File: src/rtl/window3x3_builder_if.sv
// Stream bundle for window3x3_builder: three row-aligned pixel inputs plus
// sideband, and the registered 3x3 window output.
interface window3x3_builder_if #(
  parameter int DATA_WIDTH = 16
);
  logic                  in_valid;
  logic [DATA_WIDTH-1:0] in_top;
  logic [DATA_WIDTH-1:0] in_mid;
  logic [DATA_WIDTH-1:0] in_bot;
  logic [7:0]            in_user;

  logic                  out_valid;
  logic [DATA_WIDTH-1:0] out_p00, out_p01, out_p02;
  logic [DATA_WIDTH-1:0] out_p10, out_p11, out_p12;
  logic [DATA_WIDTH-1:0] out_p20, out_p21, out_p22;
  logic [7:0]            out_user;

  modport master (
    output in_valid, in_top, in_mid, in_bot, in_user,
    input  out_valid, out_p00, out_p01, out_p02, out_p10, out_p11, out_p12,
           out_p20, out_p21, out_p22, out_user
  );

  modport slave (
    input  in_valid, in_top, in_mid, in_bot, in_user,
    output out_valid, out_p00, out_p01, out_p02, out_p10, out_p11, out_p12,
           out_p20, out_p21, out_p22, out_user
  );
endinterface

File: src/rtl/window3x3_builder.sv
// Builds one registered 3x3 neighbourhood per input pixel with border handling.
// Define WINDOW3X3_ZERO_PAD_EN to emit 0 at borders instead of replicated data.
module window3x3_builder #(
  parameter int DATA_WIDTH = 16
) (
  input logic               clk,
  input logic               reset,
  window3x3_builder_if.slave bus
);

  typedef enum logic [0:0] {
    ST_IDLE = 1'b0,
    ST_RUN  = 1'b1
  } state_t;

  typedef logic [DATA_WIDTH-1:0] pix_t;

  state_t     state_r, state_nxt_s;
  logic       flush_pending_r, flush_nxt_s;
  logic       emit_s, flush_win_s, capture_s, shift_s;
  logic       hstart_s, hend_s;

  pix_t       prev_top_r, prev_mid_r, prev_bot_r;
  pix_t       cur_top_r, cur_mid_r, cur_bot_r;
  logic [7:0] cur_user_r;

  pix_t       row_top_s [3];
  pix_t       row_mid_s [3];
  pix_t       row_bot_s [3];
  pix_t       win_top_s [3];
  pix_t       win_mid_s [3];
  pix_t       win_bot_s [3];

  assign hstart_s = bus.in_user[0];
  assign hend_s   = bus.in_user[1];

  // State and pending-flush registers.
  always_ff @(posedge clk or posedge reset) begin
    if (reset) begin
      state_r         <= ST_IDLE;
      flush_pending_r <= 1'b0;
    end else begin
      state_r         <= state_nxt_s;
      flush_pending_r <= flush_nxt_s;
    end
  end

  // Next-state decode and per-edge actions (emit, flush, capture, shift).
  always_comb begin
    state_nxt_s = state_r;
    flush_nxt_s = 1'b0;
    emit_s      = 1'b0;
    flush_win_s = 1'b0;
    capture_s   = 1'b0;
    shift_s     = 1'b0;
    // A pending flush only exists in IDLE, so it never collides with a RUN emit.
    if (flush_pending_r) begin
      emit_s      = 1'b1;
      flush_win_s = 1'b1;
    end else begin
      emit_s = 1'b0;
    end
    if (bus.in_valid) begin
      case (state_r)
        ST_IDLE: begin
          if (hstart_s) begin
            capture_s   = 1'b1;
            flush_nxt_s = hend_s;
            state_nxt_s = hend_s ? ST_IDLE : ST_RUN;
          end else begin
            state_nxt_s = ST_IDLE;
          end
        end
        ST_RUN: begin
          emit_s = 1'b1;
          if (hstart_s) begin
            flush_win_s = 1'b1;
            capture_s   = 1'b1;
            flush_nxt_s = hend_s;
            state_nxt_s = hend_s ? ST_IDLE : ST_RUN;
          end else begin
            shift_s     = 1'b1;
            flush_nxt_s = hend_s;
            state_nxt_s = hend_s ? ST_IDLE : ST_RUN;
          end
        end
        default: begin
          state_nxt_s = ST_IDLE;
        end
      endcase
    end else begin
      state_nxt_s = state_r;
    end
  end

  // Window assembly: left = PREV, centre = CUR, right = incoming or CUR on flush.
  always_comb begin
    row_top_s[0] = prev_top_r;
    row_mid_s[0] = prev_mid_r;
    row_bot_s[0] = prev_bot_r;
    row_top_s[1] = cur_top_r;
    row_mid_s[1] = cur_mid_r;
    row_bot_s[1] = cur_bot_r;
    if (flush_win_s) begin
      row_top_s[2] = cur_top_r;
      row_mid_s[2] = cur_mid_r;
      row_bot_s[2] = cur_bot_r;
    end else begin
      row_top_s[2] = bus.in_top;
      row_mid_s[2] = bus.in_mid;
      row_bot_s[2] = bus.in_bot;
    end
    for (int c = 0; c < 3; c++) begin
`ifdef WINDOW3X3_ZERO_PAD_EN
      win_top_s[c] = cur_user_r[2] ? {DATA_WIDTH{1'b0}} : row_top_s[c];
      win_mid_s[c] = row_mid_s[c];
      win_bot_s[c] = cur_user_r[3] ? {DATA_WIDTH{1'b0}} : row_bot_s[c];
`else
      win_top_s[c] = cur_user_r[2] ? row_mid_s[c] : row_top_s[c];
      win_mid_s[c] = row_mid_s[c];
      win_bot_s[c] = cur_user_r[3] ? row_mid_s[c] : row_bot_s[c];
`endif
    end
`ifdef WINDOW3X3_ZERO_PAD_EN
    // Column 0 centre means the left column lies outside the image.
    if (cur_user_r[0]) begin
      win_top_s[0] = {DATA_WIDTH{1'b0}};
      win_mid_s[0] = {DATA_WIDTH{1'b0}};
      win_bot_s[0] = {DATA_WIDTH{1'b0}};
    end else begin
      win_mid_s[0] = row_mid_s[0];
    end
    if (flush_win_s) begin
      win_top_s[2] = {DATA_WIDTH{1'b0}};
      win_mid_s[2] = {DATA_WIDTH{1'b0}};
      win_bot_s[2] = {DATA_WIDTH{1'b0}};
    end else begin
      win_mid_s[2] = row_mid_s[2];
    end
`endif
  end

  // Column storage: hstart loads both PREV and CUR, a normal beat shifts.
  always_ff @(posedge clk or posedge reset) begin
    if (reset) begin
      prev_top_r <= {DATA_WIDTH{1'b0}};
      prev_mid_r <= {DATA_WIDTH{1'b0}};
      prev_bot_r <= {DATA_WIDTH{1'b0}};
      cur_top_r  <= {DATA_WIDTH{1'b0}};
      cur_mid_r  <= {DATA_WIDTH{1'b0}};
      cur_bot_r  <= {DATA_WIDTH{1'b0}};
      cur_user_r <= 8'h00;
    end else if (capture_s) begin
      prev_top_r <= bus.in_top;
      prev_mid_r <= bus.in_mid;
      prev_bot_r <= bus.in_bot;
      cur_top_r  <= bus.in_top;
      cur_mid_r  <= bus.in_mid;
      cur_bot_r  <= bus.in_bot;
      cur_user_r <= bus.in_user;
    end else if (shift_s) begin
      prev_top_r <= cur_top_r;
      prev_mid_r <= cur_mid_r;
      prev_bot_r <= cur_bot_r;
      cur_top_r  <= bus.in_top;
      cur_mid_r  <= bus.in_mid;
      cur_bot_r  <= bus.in_bot;
      cur_user_r <= bus.in_user;
    end
  end

  // Output register: window and sideband hold their value between emits.
  always_ff @(posedge clk or posedge reset) begin
    if (reset) begin
      bus.out_valid <= 1'b0;
      bus.out_p00   <= {DATA_WIDTH{1'b0}};
      bus.out_p01   <= {DATA_WIDTH{1'b0}};
      bus.out_p02   <= {DATA_WIDTH{1'b0}};
      bus.out_p10   <= {DATA_WIDTH{1'b0}};
      bus.out_p11   <= {DATA_WIDTH{1'b0}};
      bus.out_p12   <= {DATA_WIDTH{1'b0}};
      bus.out_p20   <= {DATA_WIDTH{1'b0}};
      bus.out_p21   <= {DATA_WIDTH{1'b0}};
      bus.out_p22   <= {DATA_WIDTH{1'b0}};
      bus.out_user  <= 8'h00;
    end else begin
      bus.out_valid <= emit_s;
      if (emit_s) begin
        bus.out_p00  <= win_top_s[0];
        bus.out_p01  <= win_top_s[1];
        bus.out_p02  <= win_top_s[2];
        bus.out_p10  <= win_mid_s[0];
        bus.out_p11  <= win_mid_s[1];
        bus.out_p12  <= win_mid_s[2];
        bus.out_p20  <= win_bot_s[0];
        bus.out_p21  <= win_bot_s[1];
        bus.out_p22  <= win_bot_s[2];
        bus.out_user <= cur_user_r;
      end
    end
  end

endmodule

File: src/flat_wrapper.sv
// flat-port wrapper written by rule: the top's interface ports become plain ports
module window3x3_builder_flat 
#(
  parameter int DATA_WIDTH = 16
)
  (clk, reset, bus_in_valid, bus_in_top, bus_in_mid, bus_in_bot, bus_in_user, bus_out_valid, bus_out_p00, bus_out_p01, bus_out_p02, bus_out_p10, bus_out_p11, bus_out_p12, bus_out_p20, bus_out_p21, bus_out_p22, bus_out_user);
  window3x3_builder_if #(.DATA_WIDTH(DATA_WIDTH)) bus_i ();
  input logic clk;
  input logic reset;
  input wire logic [$bits(bus_i.in_valid)-1:0] bus_in_valid;
  input wire logic [$bits(bus_i.in_top)-1:0] bus_in_top;
  input wire logic [$bits(bus_i.in_mid)-1:0] bus_in_mid;
  input wire logic [$bits(bus_i.in_bot)-1:0] bus_in_bot;
  input wire logic [$bits(bus_i.in_user)-1:0] bus_in_user;
  output wire logic [$bits(bus_i.out_valid)-1:0] bus_out_valid;
  output wire logic [$bits(bus_i.out_p00)-1:0] bus_out_p00;
  output wire logic [$bits(bus_i.out_p01)-1:0] bus_out_p01;
  output wire logic [$bits(bus_i.out_p02)-1:0] bus_out_p02;
  output wire logic [$bits(bus_i.out_p10)-1:0] bus_out_p10;
  output wire logic [$bits(bus_i.out_p11)-1:0] bus_out_p11;
  output wire logic [$bits(bus_i.out_p12)-1:0] bus_out_p12;
  output wire logic [$bits(bus_i.out_p20)-1:0] bus_out_p20;
  output wire logic [$bits(bus_i.out_p21)-1:0] bus_out_p21;
  output wire logic [$bits(bus_i.out_p22)-1:0] bus_out_p22;
  output wire logic [$bits(bus_i.out_user)-1:0] bus_out_user;
  assign bus_i.in_valid = bus_in_valid;
  assign bus_i.in_top = bus_in_top;
  assign bus_i.in_mid = bus_in_mid;
  assign bus_i.in_bot = bus_in_bot;
  assign bus_i.in_user = bus_in_user;
  assign bus_out_valid = bus_i.out_valid;
  assign bus_out_p00 = bus_i.out_p00;
  assign bus_out_p01 = bus_i.out_p01;
  assign bus_out_p02 = bus_i.out_p02;
  assign bus_out_p10 = bus_i.out_p10;
  assign bus_out_p11 = bus_i.out_p11;
  assign bus_out_p12 = bus_i.out_p12;
  assign bus_out_p20 = bus_i.out_p20;
  assign bus_out_p21 = bus_i.out_p21;
  assign bus_out_p22 = bus_i.out_p22;
  assign bus_out_user = bus_i.out_user;
  window3x3_builder #(.DATA_WIDTH(DATA_WIDTH)) u_core (.clk(clk), .reset(reset), .bus(bus_i));
endmodule
File: config.mk
export PLATFORM = asap7
export DESIGN_NAME = window3x3_builder_flat
export DESIGN_NICKNAME = d
export VERILOG_FILES = /design/src/rtl/window3x3_builder_if.sv /design/src/rtl/window3x3_builder.sv /design/src/flat_wrapper.sv
export SDC_FILE = /design/constraint.sdc
export NUM_CORES = 1
export LEC_CHECK = 0
export BUFFER_PORTS_ARGS = -buffer_cell BUFx2_ASAP7_75t_R
export CAP_MARGIN = 20
export CORE_ASPECT_RATIO = 1.25
export CORE_MARGIN = 1.2
export CORE_UTILIZATION = 35
export CORNER = BC
export CTS_BUF_LIST = BUFx4_ASAP7_75t_R BUFx8_ASAP7_75t_R
export DETAILED_ROUTE_END_ITERATION = 8
export SKIP_CTS_REPAIR_TIMING = 1
export SYNTH_ARGS = -nofsm -noshare
export SYNTH_HDL_FRONTEND = slang
export SYNTH_SLANG_ARGS = --single-unit
File: constraint.sdc
# times in ps, capacitances in fF
create_clock -name clk -period 500 [get_ports clk]
set_clock_uncertainty 5 [all_clocks]
set_input_delay 0 -clock clk [delete_from_list [all_inputs] [get_ports clk]]
set_output_delay 0 -clock clk [all_outputs]
set_load 10 [all_outputs]
# Word level (Yosys, flattened, before mapping)
# Cells that the tools add are included.
op_classes:
  reduce_logical: 1
  n_bitwise: 1
  muxes: 40
op_table:
  columns: ["op", "n"]
  rows:
  - ["16-bit two-way mux", 21]
  - ["8-bit two-way mux", 2]
  - ["1-bit two-way mux", 15]
  - ["1-bit case mux with 2 select lines", 2]
  - ["2-bit nonzero test", 1]
  - ["1-bit NOT", 1]
totals:
  elab_cells: 62
  input_bits: 59
  register_bits: 259

# Depth between registers and ports, before layout
# Gate-level depths: netlist (run 1).
logic_depth:
  depth_word: 6
  mapped_depth: 8
  ltp_nobuf: 5

# Worst setup path before layout (run 1)
# OpenSTA, ideal clock, no wires.
synth_path:
  path_type: "register -> register"
  start: "register u_core.state_r"
  end: "register u_core.cur_mid_r[0]"
  synth_period_minus_slack_ps: 187.8
  arrival_time_ps: 168.1
  required_time_ps: 480.3
  path_buffers: 3
  setup_ps: 14.7
  setup_slack_ps: 312.2
  path_stages_with_launch: 7
  cell_sequence: "DFFASRHQNx1 > INVx2 > OA21x2 > BUFx3 > BUFx3 > BUFx2 > OA21x2"
synth_via:
  elab_chain_cells: 3
synth_lines:
  columns: ["item", "line_no", "rtl"]
  rows:
  - ["start: declaration", "window3x3_builder.sv:18", "state_t state_r, state_nxt_s;"]
  - ["start signal: assignment", "window3x3_builder.sv:43", "state_r <= state_nxt_s;"]
  - ["1-bit two-way mux", "window3x3_builder.sv:64", "case (state_r)"]
  - ["1-bit two-way mux", "window3x3_builder.sv:63", "if (bus.in_valid) begin"]
  - ["2-bit nonzero test (no line)", null, null]
  - ["end signal: assignment", "window3x3_builder.sv:150", "cur_mid_r <= {DATA_WIDTH{1'b0}};"]
  - ["end signal: assignment", "window3x3_builder.sv:158", "cur_mid_r <= bus.in_mid;"]
  - ["end signal: assignment", "window3x3_builder.sv:166", "cur_mid_r <= bus.in_mid;"]
  - ["end: declaration", "window3x3_builder.sv:24", "pix_t cur_top_r, cur_mid_r, cur_bot_r;"]
# No other way between the ends.
# A chain may end at the register's enable or synchronous reset.

# Worst setup path after layout (run 1)
layout_path:
  start: "register u_core.state_r"
  end: "register u_core.prev_mid_r[10]"
layout_via:
  elab_chain_cells: 3
layout_lines:
  columns: ["item", "line_no", "rtl"]
  rows:
  - ["1-bit two-way mux", "window3x3_builder.sv:64", null]
  - ["1-bit two-way mux", "window3x3_builder.sv:63", null]
  - ["2-bit nonzero test (no line)", null, null]
  - ["end signal: assignment", "window3x3_builder.sv:147", "prev_mid_r <= {DATA_WIDTH{1'b0}};"]
  - ["end signal: assignment", "window3x3_builder.sv:155", "prev_mid_r <= bus.in_mid;"]
  - ["end signal: assignment", "window3x3_builder.sv:163", "prev_mid_r <= cur_mid_r;"]
  - ["end: declaration", "window3x3_builder.sv:23", "pix_t prev_top_r, prev_mid_r, prev_bot_r;"]
# No other way between the ends.

==> summary by stage, run 1 <==
Final layout
Counting the fill cells in the layout gives 2,882. The ratio of cells with drive above 1 in the final layout is 42.5%. From synthesis to final layout, the design area changed by 26.9%. The number of cells in the finished layout apart from fillers is 2,280. The count of nets after finishing is 2,123.

The area of all placed cells without fillers is 254 um^2. The antenna diode count is 0.

Synth
Counting flops and latches in the post-synthesis netlist gives 259. The combined area of all synthesized cells is 200 um^2. After synthesis, the largest area contributor takes up 49.0% of total cell area.

Of all flip-flops after synthesis, the portion carrying an async set or reset was 100%. In this run, distinct cell masters in the synthesized netlist total 22. By area the synthesized netlist is led by DFFASRHQNx1, NAND2x1, OA211x2, INVx1, AO21x1. The number of cells produced by synthesis is 1,370. The most frequently used cell type in the post-synthesis netlist is DFFASRHQNx1. After synthesis, the most frequently instantiated cells are DFFASRHQNx1, NAND2x1, INVx1. The sequential cell area fraction in the yosys report is 49.0%. The top flip-flop cell by instance count after synthesis is DFFASRHQNx1.

For this run, the number of Yosys warnings is 1. The cell type contributing the most total cell area after synthesis is DFFASRHQNx1. A synthesized cell averages 0.146 um^2.

GRT
The first global-routing pass estimated 8080 um of wire. The total routing usage reported by global routing is 9.44%. The largest net degree at the start of global routing is 98. The number of global-route vias before repair is 12,426. For this run the aggregate overflow at the end of global routing stands at 0.

STA
Summed over all failing endpoints, the final setup total negative slack is 0 ps. Subtracting the final worst setup slack from the clock period gives 351 ps. The setup slack of the critical path after layout is 149 ps.

The final number of hold-violating endpoints is 0. The final-report max-slew violation count is 0. The number of setup violations in the final report is 0. The final worst-path cycle share is 70.1%. Setup repair after global routing left no endpoint under its margin.

Headroom to the max-slew limit came out at 0.307%. Derived from the worst setup path, the maximum achievable clock frequency is 2.85 GHz. At the pin with the least slew margin, the transition time is 319 ps.

Routing
The detail-routed net length per standard cell is 2.57 um. The post-route DRC violation count is 0. The post-detailed-route count of antenna-violating nets is 0. The M3 wire length is 2890 um. The detailed router put a total of 2210 um of wire on M2. The detailed router placed 15,844 vias in this run. The M4 routed wirelength is 557 um.

The pre-antenna-repair detailed-routing pass consisted of 4 iterations. The violation count after the first detailed-routing iteration is 348. Wires add up to 5850 um. The routed via count divided by cell count is 6.95.

Clock tree
The total CTS buffers is 29. The clock-pin slew reported for the worst setup and hold paths after clock tree synthesis is 12 ps. The buffer levels on the longest clock path is 3. In this run the clock root is driven by a BUFx8. TritonCTS built the clock tree. The clock insertion delay at the later pin of the skew report is 65 ps. The tree built by TritonCTS fans out to 259 sinks. In this run the number of H-tree levels came out at 1.

Critical path
At the worst endpoint, the required time is 556 ps. The largest single stage delay on the critical path is 81 ps. The kind of cell with the highest combined delay along the critical path is compound AO/OA/AOI/OAI gates. The number of buffers and inverters on the critical path is 3.

Walking the worst path, the cells encountered are INVx2, OA21x2, OA211x2, BUFx2, AO21x1, BUFx2. The biggest fanout along the worst timing path is 81. The master of the slowest instance on the critical path is OA21x2. The worst setup path is captured at a flop. The most numerous cell on the critical path is BUFx2. The arrival time at the worst endpoint is 407 ps. The worst setup path is launched from a flop. The startpoint-to-endpoint class of the critical path is flop to flop.

Place
Once placement completed, the tool counted placed cells totaling 1,938. The worst setup timing slack at the placement stage is 207 ps. The count of input and output buffers is 211. Summing all placed instances gives a cell area of 225 um^2. The routability-driven placement congestion ratio is 0.568.

Summed over all nets, the half-perimeter wirelength after detailed placement is 4090 um.

Pwr
For this design the ratio of total power to cell area is 12,100 nW/um^2. For this design the static power due to leakage is 0.116 uW. Power comes to 3070 uW. The worst voltage drop across the vdd grid is 4.61 mV.

Min path
The path class of the tightest hold or removal check is primary input to flop.

Die
The die width is 23.8 um. The effective utilization at floorplan is 35.5%. The floorplan has 98 rows. The top-level I/O count is 212. The die span in y is 29.1 um. The floorplan core area is 564 um^2.

The floorplan step defined a die boundary enclosing 693 um^2.

Flow run
The number of maximum-capacitance constraint violations is 0.

Run status
The run finished with clean final reports.
==> report_power, final <==
part	switching [uW]	total, uW	internal [uW]
Clock	285	655	370
Sequential	131	1070	935
Combinational	866	1350	480
Total	1280	3070	1790
==> registers in the layout, indices dropped and copies added, names as in the netlist, 16 cells and up <==
| name | flops |
|---|---|
| u_core.cur_bot_r | 16 |
| u_core.prev_top_r | 16 |
| u_core.bus.out_p01 | 16 |
| u_core.bus.out_p10 | 16 |
| u_core.bus.out_p02 | 16 |
| u_core.bus.out_p22 | 16 |
| u_core.bus.out_p12 | 16 |
| u_core.bus.out_p00 | 16 |
| u_core.cur_top_r | 16 |
| u_core.cur_mid_r | 16 |
| u_core.bus.out_p20 | 16 |
| u_core.prev_mid_r | 16 |
| u_core.bus.out_p11 | 16 |
| u_core.prev_bot_r | 16 |
| u_core.bus.out_p21 | 16 |
==> through the flow <==
| stage | hold WS [ps] | util [%] |
|---|---|---|
| global route | 0.540 | 45.0 |
| finish | 2.97 | 45.0 |
| global placement | 8.14 | 39.9 |
| detailed placement | 7.29 | 39.9 |
| floorplan | -9.94 | - |
| CTS | -65.9 | 41.3 |
==> worst paths after layout <==
kind | cells after the start | slack (ps) | startpoint | to
max | 6 | 149 | u_core.state_r$_DFFE_PP0P_ | u_core.prev_mid_r[10]$_DFFE_PP0P_
min | 7 | 3 | bus_in_mid[5] | u_core.cur_mid_r[5]$_DFFE_PP0P_
max reg2reg | 6 | 149 | u_core.state_r$_DFFE_PP0P_ | u_core.prev_mid_r[10]$_DFFE_PP0P_
min reg2reg | 2 | 43 | u_core.bus.out_p00[2]$_DFFE_PP0P_ | u_core.bus.out_p00[2]$_DFFE_PP0P_
max in group asynchronous | 7 | 405 | reset | u_core.bus.out_p01[4]$_DFFE_PP0P_
min in group asynchronous | 7 | 7 | reset | u_core.cur_top_r[9]$_DFFE_PP0P_
==> logic make-up after synthesis <==
family,synth area share [%]
compound gates,29.9
flops,49.0
buf+inv,9.73
simple gates,11.3
other cells,0.0218
==> area by class of cell <==
class	count	area [um^2]	area share, %
repair buffers	516	38.2	15.0
clock buffers	46	7.25	2.85
clock inverters	5	0.365	0.143
multi-input cells	760	82.6	32.5
well taps	196	5.72	2.25
inverters	239	10.6	4.16
flip-flops and latches	259	98.2	38.6
tie cells	259	11.3	4.46
==> worst register-to-register path: stages (launching register included) <==
cell and delay, ps:
DFFASRHQNx1 57, INVx2 29, OA21x2 87, OA211x2 124
BUFx2 16, AO21x1 15, BUFx2 13
==> routing by layer <==
metal  track usage [%]  vias up  part of all wire, %
M4                2.35      160                  9.5
M2                22.7     8983                   38
M5                3.30        0                  3.2
M7                   0        -                    0
M3                18.1     1034                   49
M1                   -     5667                    -
M6                   0        0                    0
==> cells in the final DEF (no fill, tap or decap), drive strengths merged <==
cell type    n
AND2        17
AO21       132
AO31         1
AO32        16
AOI211      48
AOI22        1
BUF        562
DFFASRHQN  259
INV        244
NAND2      239
NOR2         2
OA21        95
OA211      144
OA31        33
OAI21       32
TIEHI      259
No activity file was read; power rests on OpenSTA's default activity.
==> run 2, diff against run 1 <==
--- a/config.mk
+++ b/config.mk
@@ -5,6 +5,7 @@
 export SDC_FILE = /design/constraint.sdc
 export NUM_CORES = 1
 export LEC_CHECK = 0
+export ABC_AREA = 1
 export BUFFER_PORTS_ARGS = -buffer_cell BUFx2_ASAP7_75t_R
 export CAP_MARGIN = 20
 export CORE_ASPECT_RATIO = 1.25
==> constraint.sdc (replaced) <==
# times in ps, capacitances in fF
create_clock -name clk -period 360 [get_ports clk]
set_clock_uncertainty 5 [all_clocks]
set_input_delay 0 -clock clk [delete_from_list [all_inputs] [get_ports clk]]
set_output_delay 0 -clock clk [all_outputs]
set_load 10 [all_outputs]
==> summary by stage, run 2 <==
Run status
The flow ran to the end, and the final reports show no timing, DRC or antenna violations.

Final layout
Of the cells placed in the final design, the portion with a size suffix greater than 1 is 32.1%. The library cells used most frequently in the layout, excluding fill and tap cells, are BUFx2, DFFASRHQNx1, TIEHIx1. For this run, the post-layout net count is 2,144. From synthesis to final layout, the design area changed by 28.8%. The number of antenna diodes in the final layout is 0. The footprint of the multi-input gates is 82.8 um^2. The most common library cell in the layout ignoring fill and taps is BUFx2.

The final core utilization is 45.9%. The sequential standard cell area is 98.2 um^2. The count of fill cells added during filler insertion is 2,898.

Synth
The commonest cells after synthesis are DFFASRHQNx1, NOR2x1, INVx1. For this run, the number of Yosys warnings is 1. The number of distinct standard cells referenced by the synthesized netlist is 22. The combined area of all synthesized cells is 198 um^2. By area the synthesized netlist is led by DFFASRHQNx1, NOR2x1, AO21x1, AOI221x1, INVx1. The async set-reset flop share out of synthesis is 100%. The most frequently used cell type in the post-synthesis netlist is DFFASRHQNx1. The register bit total from synthesis is 259. After technology mapping, the gate count stands at 1,354. The area fraction in compound gates after synthesis is 21.3%.

Of the total synthesized cell area, the portion taken by full adders, half adders and majority gates is 0%. The cell type contributing the most total cell area after synthesis is DFFASRHQNx1. The top flip-flop cell by instance count after synthesis is DFFASRHQNx1. Summing the areas of all and, or, nand and nor instances in the mapped netlist gives 20.6% of the synthesized area. Summing the sequential cell areas from Yosys gives 49.7% of the chip area. The combinational family with the most area after synthesis is compound AO/OA/AOI/OAI gates. The average instance in the mapped netlist occupies 0.146 um^2. The XOR/XNOR share of the synthesized area is 0%. The proportion of netlist area held by the largest area contributor is 49.7%.

Critical path
The worst setup path is launched from a flop. The critical path goes through OAI21x1, NAND2x2, INVx3, AOI221x1. The worst setup path is captured at a flop. On the critical path, the stage with the largest delay is an instance of INVx3. The critical path's largest stage delay is 51 ps. In this run the worst path has a maximum fanout of 32. The worst reg2reg path startpoint is u_core.state_r$_DFFE_PP0P_. The endpoint of the worst register-to-register path is u_core.bus.out_p00[0]$_DFFE_PP0P_. The register-to-register path setup slack is 90 ps. The data required time at the worst endpoint is 409 ps.

Data arrives at the worst endpoint at 319 ps. The startpoint-to-endpoint class of the critical path is flop to flop. In this run the worst setup path begins at u_core.state_r$_DFFE_PP0P_. The cell count of the worst reg-to-reg path is 4.

GRT
The M3 usage is 18.4%. The total overflow left after global routing is 0. Entering global routing, the biggest net connects 95 pins.

The total routing usage reported by global routing is 9.30%. The first global-routing pass estimated 7810 um of wire. The M4 routing resource usage after global routing is 2.57%. The M2 routing resource usage after global routing is 22.2%. The number of global-route vias before repair came to 12,049. The busiest metal layer after global routing is M2.

Die
In this run the vertical extent of the chip is 29.0 um. Once the floorplan was initialized, standard cells occupied 35.6% of the core. The floorplan die area is 685 um^2. The core region is 554 um^2.

The die width is 23.7 um. Row generation in the floorplan step produced 97 rows. The top-level I/O count is 212.

Routing
The detail-routed net length per standard cell is 2.44 um. The number of search-and-repair iterations in the first detailed-routing pass is 4. The routed via count divided by cell count is 6.49. The detail route stage leaves a number of antenna-violating nets equal to 0.

The violation count after the first detailed-routing iteration is 215. The post-route DRC violation count is 0. The routed design has 5610 um of wire. Detailed routing inserted a total of 14,919 vias.

Clock tree
TritonCTS built the clock tree. Clock tree synthesis selected as its root buffer the cell BUFx8. The clock insertion delay at the later pin of the skew report is 66 ps. Clock-pin slew was measured on the worst setup and hold paths at 12 ps. The total number of H-tree levels is 1. The buffer levels on the longest clock path is 3.

Counting the buffers created by CTS gives 31. Counting every sink on the clock net gives 259.

Pwr
In this run the power density over the cells is 17,200 nW/um^2. The worst voltage drop across the vdd grid is 6.88 mV. For this design the static power due to leakage is 0.112 uW.

Min path
The worst hold endpoint is u_core.cur_mid_r[0]$_DFFE_PP0P_. The start point of the worst min-delay path is bus_in_mid[0]. The path class of the tightest hold or removal check is primary input to flop. The worst hold path was traced through 7 stages.

Flow run
The number of maximum-capacitance constraint violations is 0.

STA
The aggregate negative setup slack is 0 ps. The transition time of the tightest slew-check pin is 252 ps. Static timing analysis puts the maximum clock frequency at 3.71 GHz.

The smallest clock period supported by the final layout is computed as 270 ps. The headroom to the max-slew limit is 21.1%. The final number of hold-violating endpoints was 0.

The number of setup violations in the final report is 0. Setup repair after global routing left no endpoint under its margin. The final worst-path cycle share is 74.9%. The final-report max-slew violation count is 0.

Place
The HPWL after detailed placement is 4070 um. Buffers placed on the I/O ports in this run total 211. The congestion estimate from routability-driven global placement came to 0.592.
==> run 2: layout make-up <==
class	instances	share of cell area, %
clock buffer	48	3.04
clock inverter	4	0.109
inverter	218	3.81
multi-input combinational	792	32.5
sequential	259	38.6
tap	194	2.22
tie	259	4.45
timing repair buffer	524	15.3
==> run 2: critical path: cells and delay by family, from the launching register on <==
kind	cells	cell delay, ps
compound gates	2	71
buf+inv	1	51
flops	1	51
simple gates	1	46
==> run 2: worst max path at each step <==
| stage | endpoint | slack [ps] |
|---|---|---|
| floorplan | u_core.bus.out_p00[0]$_DFFE_PP0P_ | 113 |
| global placement | u_core.bus.out_p00[9]$_DFFE_PP0P_ | 117 |
| detailed placement | u_core.bus.out_p01[9]$_DFFE_PP0P_ | 108 |
| CTS | u_core.bus.out_p01[8]$_DFFE_PP0P_ | 107 |
| global route | u_core.bus.out_p00[0]$_DFFE_PP0P_ | 83 |
| finish | u_core.bus.out_p00[0]$_DFFE_PP0P_ | 90 |
==> run 2: kinds of logic after synthesis <==
logic type | count (synthesis)
AOI/OAI and AO/OA | 356
buffers and inverters | 302
DFF | 259
other | 1
and+or+nand+nor | 436
==> run 2: layer usage <==
layer	wire length [um]	share of wire, %
M2	2180	39
M3	2710	48
M4	534	9.5
M5	185	3.3
M6	0	0
M7	0	0
==> run 2: power by group <==
| group | leakage [uW] | switching, uW | internal [uW] | total [uW] |
|---|---|---|---|---|
| clock | 0.00680 | 398 | 549 | 947 |
| combinational | 0.0748 | 1330 | 596 | 1920 |
| sequential | 0.0304 | 196 | 1310 | 1510 |
| total | 0.112 | 1920 | 2460 | 4380 |
==> run 2: metrics by stage <==
stage / setup WS, ps / hold slack, ps / cell area, um^2 / total power (uW) / std cells
floorplan: 113 / -2.08 / 209 / 2980 / 1612
global placement: 117 / 10.4 / 225 / 3350 / 1948
detailed placement: 108 / 10.5 / 225 / 3360 / 1948
CTS: 107 / -61.6 / 233 / 4300 / 2000
global route: 82.8 / 0.983 / 254 / 4500 / 2298
finish: 90.3 / 1.77 / 254 / 4380 / 2298
==> run 3, diff against run 2 <==
--- a/config.mk
+++ b/config.mk
@@ -5,7 +5,7 @@
 export SDC_FILE = /design/constraint.sdc
 export NUM_CORES = 1
 export LEC_CHECK = 0
-export ABC_AREA = 1
+export ABC_AREA = 0
 export BUFFER_PORTS_ARGS = -buffer_cell BUFx2_ASAP7_75t_R
 export CAP_MARGIN = 20
 export CORE_ASPECT_RATIO = 1.25
==> constraint.sdc (replaced) <==
# times in ps, capacitances in fF
create_clock -name clk -period 270 [get_ports clk]
set_clock_uncertainty 5 [all_clocks]
set_input_delay 0 -clock clk [delete_from_list [all_inputs] [get_ports clk]]
set_output_delay 0 -clock clk [all_outputs]
set_load 10 [all_outputs]
==> summary by stage, run 3 (synthesis gave the netlist of run 1 again) <==
Critical path
The cell count of the worst reg-to-reg path is 7. The data required time at the worst endpoint is 325 ps. In this run the critical register-to-register path is captured at u_core.prev_mid_r[8]$_DFFE_PP0P_. STA classifies the critical path endpoint as a flop.

Setup slack on the worst reg-to-reg path comes out at 21 ps. The worst setup path is launched from a flop. The biggest fanout along the worst timing path is 25. The beginning of the critical path is u_core.state_r$_DFFE_PP0P_. By startpoint and endpoint, the worst setup path is classified as flop to flop. The worst reg2reg path startpoint is u_core.state_r$_DFFE_PP0P_. At the worst endpoint, the arrival time is 303 ps.

Min path
The number of cells traversed by the worst hold path is 6. The path type of the worst min-delay path is primary input to flop. The startpoint identified for the worst hold timing path is bus_in_mid[6].

The worst hold endpoint is u_core.prev_mid_r[6]$_DFFE_PP0P_.

GRT
Summed over all layers, the global routing overflow is 0. The global-route wire length before repair is 8110 um. The total routing usage reported by global routing is 9.49%. The number of global-route vias before repair was 12,553. The largest net degree at the start of global routing is 82.

STA
After routing, the total negative slack on setup checks comes to 0 ps. Setup repair after global routing left no endpoint under its margin. The worst pin sits at a relative slew slack of 46.4%.

The final worst-path cycle share is 92.1%. Setup violations remaining at the end of the flow were counted as 0. The final-report max-slew violation count is 0. The achievable frequency is 4.02 GHz. The post-layout minimum cycle time is 249 ps. For the pin with the worst max-slew slack, the measured transition is 171 ps. The final number of hold-violating endpoints came to 0.

Pwr
The total power density per cell area is 22,200 nW/um^2. IR analysis of the VDD net gives a maximum drop of 7.64 mV. In this run the static leakage power is 0.119 uW.

Clock tree
The root buffer cell chosen for the clock tree is BUFx8. Counting the buffers created by CTS gives 30. The later pin in the worst-skew pair is clocked with a latency of 66 ps. The clock-pin slew reported for the worst setup and hold paths after clock tree synthesis is 11 ps. The total number of H-tree levels is 1. TritonCTS built the clock tree.

The clock passes through at most 3 buffers. The total clock sinks is 259.

Routing
The number of search-and-repair iterations in the first detailed-routing pass is 4. The routed via count divided by cell count is 6.87. The post-detailed-route count of antenna-violating nets is 0. The violation count after the first detailed-routing iteration is 375. The routed layout has 15,853 vias.

The detail-routed net length per standard cell is 2.54 um. After detailed routing, the number of remaining DRC violations is 0. Summed over all layers, the routed wires come to 5860 um.

Final layout
The antenna diode count is 0. The footprint of the multi-input gates is 82.6 um^2. The sequential standard cell area is 98.2 um^2. The count of fill cells added during filler insertion is 2,957. The number of cells in the finished layout apart from fillers is 2,309.

In the final design database the tool counted 2,151 nets. After routing the design area is 258 um^2. Cells with a size suffix above 1 make up 43.3% of the layout. Compared with the post-synthesis result, the final layout area differs by 28.7%. The most common library cell in the layout ignoring fill and taps is BUFx2.

Leaving out fill and tap cells, the most frequent cells in the layout are BUFx2, DFFASRHQNx1, TIEHIx1.

Flow run
Max-cap violations in this run came to 0.

Die
The floorplan die area is 693 um^2. The floorplan has 98 rows. The die is 29.1 um tall. The effective utilization at floorplan is 35.5%. The top-level I/O count is 212. The core region is 564 um^2. The die width is 23.8 um.

Place
In this run the tool buffered the top-level ports with 211 buffer cells. The post-detailed-placement cell area is 228 um^2. The cell total after placement is 1,965. Detailed placement ended at an HPWL of 4310 um. At the end of routability-driven placement, the weighted congestion stood at 0.573.

Run status
The flow ran to the end, and the final reports show no timing, DRC or antenna violations.
## run 3: critical path: stages (launching register included)
cell,delay (ps)
DFFASRHQNx1,57
INVx2,29
OA21x2,34
BUFx6f,23
OA211x2,39
BUFx2,14
AO21x1,15
BUFx2,14
## run 3: routing by layer
metal / wire, um / up-vias / track usage [%]
M1: - / 5724 / -
M2: 2230 / 8968 / 22.9
M3: 2900 / 1009 / 18.2
M4: 571 / 152 / 2.25
M5: 165 / 0 / 3.39
M6: 0 / 0 / 0
M7: 0 / - / 0
## run 3: where the power goes
group / total, uW / internal [uW] / switching (uW)
sequential: 1970 / 1730 / 243
combinational: 2480 / 875 / 1600
clock: 1280 / 748 / 530
total: 5730 / 3350 / 2380
## run 3: how the worst max path moves through the flow
stage | end | slack, ps | cells past startpoint
floorplan | u_core.bus.out_p00[0]$_DFFE_PP0P_ | 23 | 1
global placement | u_core.bus.out_p22[10]$_DFFE_PP0P_ | 55 | 4
detailed placement | u_core.bus.out_p22[9]$_DFFE_PP0P_ | 53 | 4
CTS | u_core.bus.out_p02[10]$_DFFE_PP0P_ | 47 | 4
global route | u_core.prev_mid_r[8]$_DFFE_PP0P_ | 13 | 7
finish | u_core.prev_mid_r[8]$_DFFE_PP0P_ | 21 | 7
## run 3: final cells by class
class                   count  area share [%]
clock inverters             4           0.102
well taps                 196            2.22
repair buffers            543            16.0
clock buffers              49            3.07
tie cells                 259            4.40
inverters                 239            4.11
multi-input cells         760            32.0
flip-flops and latches    259            38.1
## run 3: through the flow
stage,power [uW],hold WS (ps),setup WS [ps],util (%)
2_1_floorplan,3870,-9.94,22.6,-
3_3_place_gp,4340,8.73,55.3,40.5
3_5_place_dp,4350,7.95,52.6,40.5
4_1_cts,5620,-64.5,47.3,41.9
5_1_grt,5890,0.569,13.3,45.7
6_report,5730,2.65,21.4,45.7
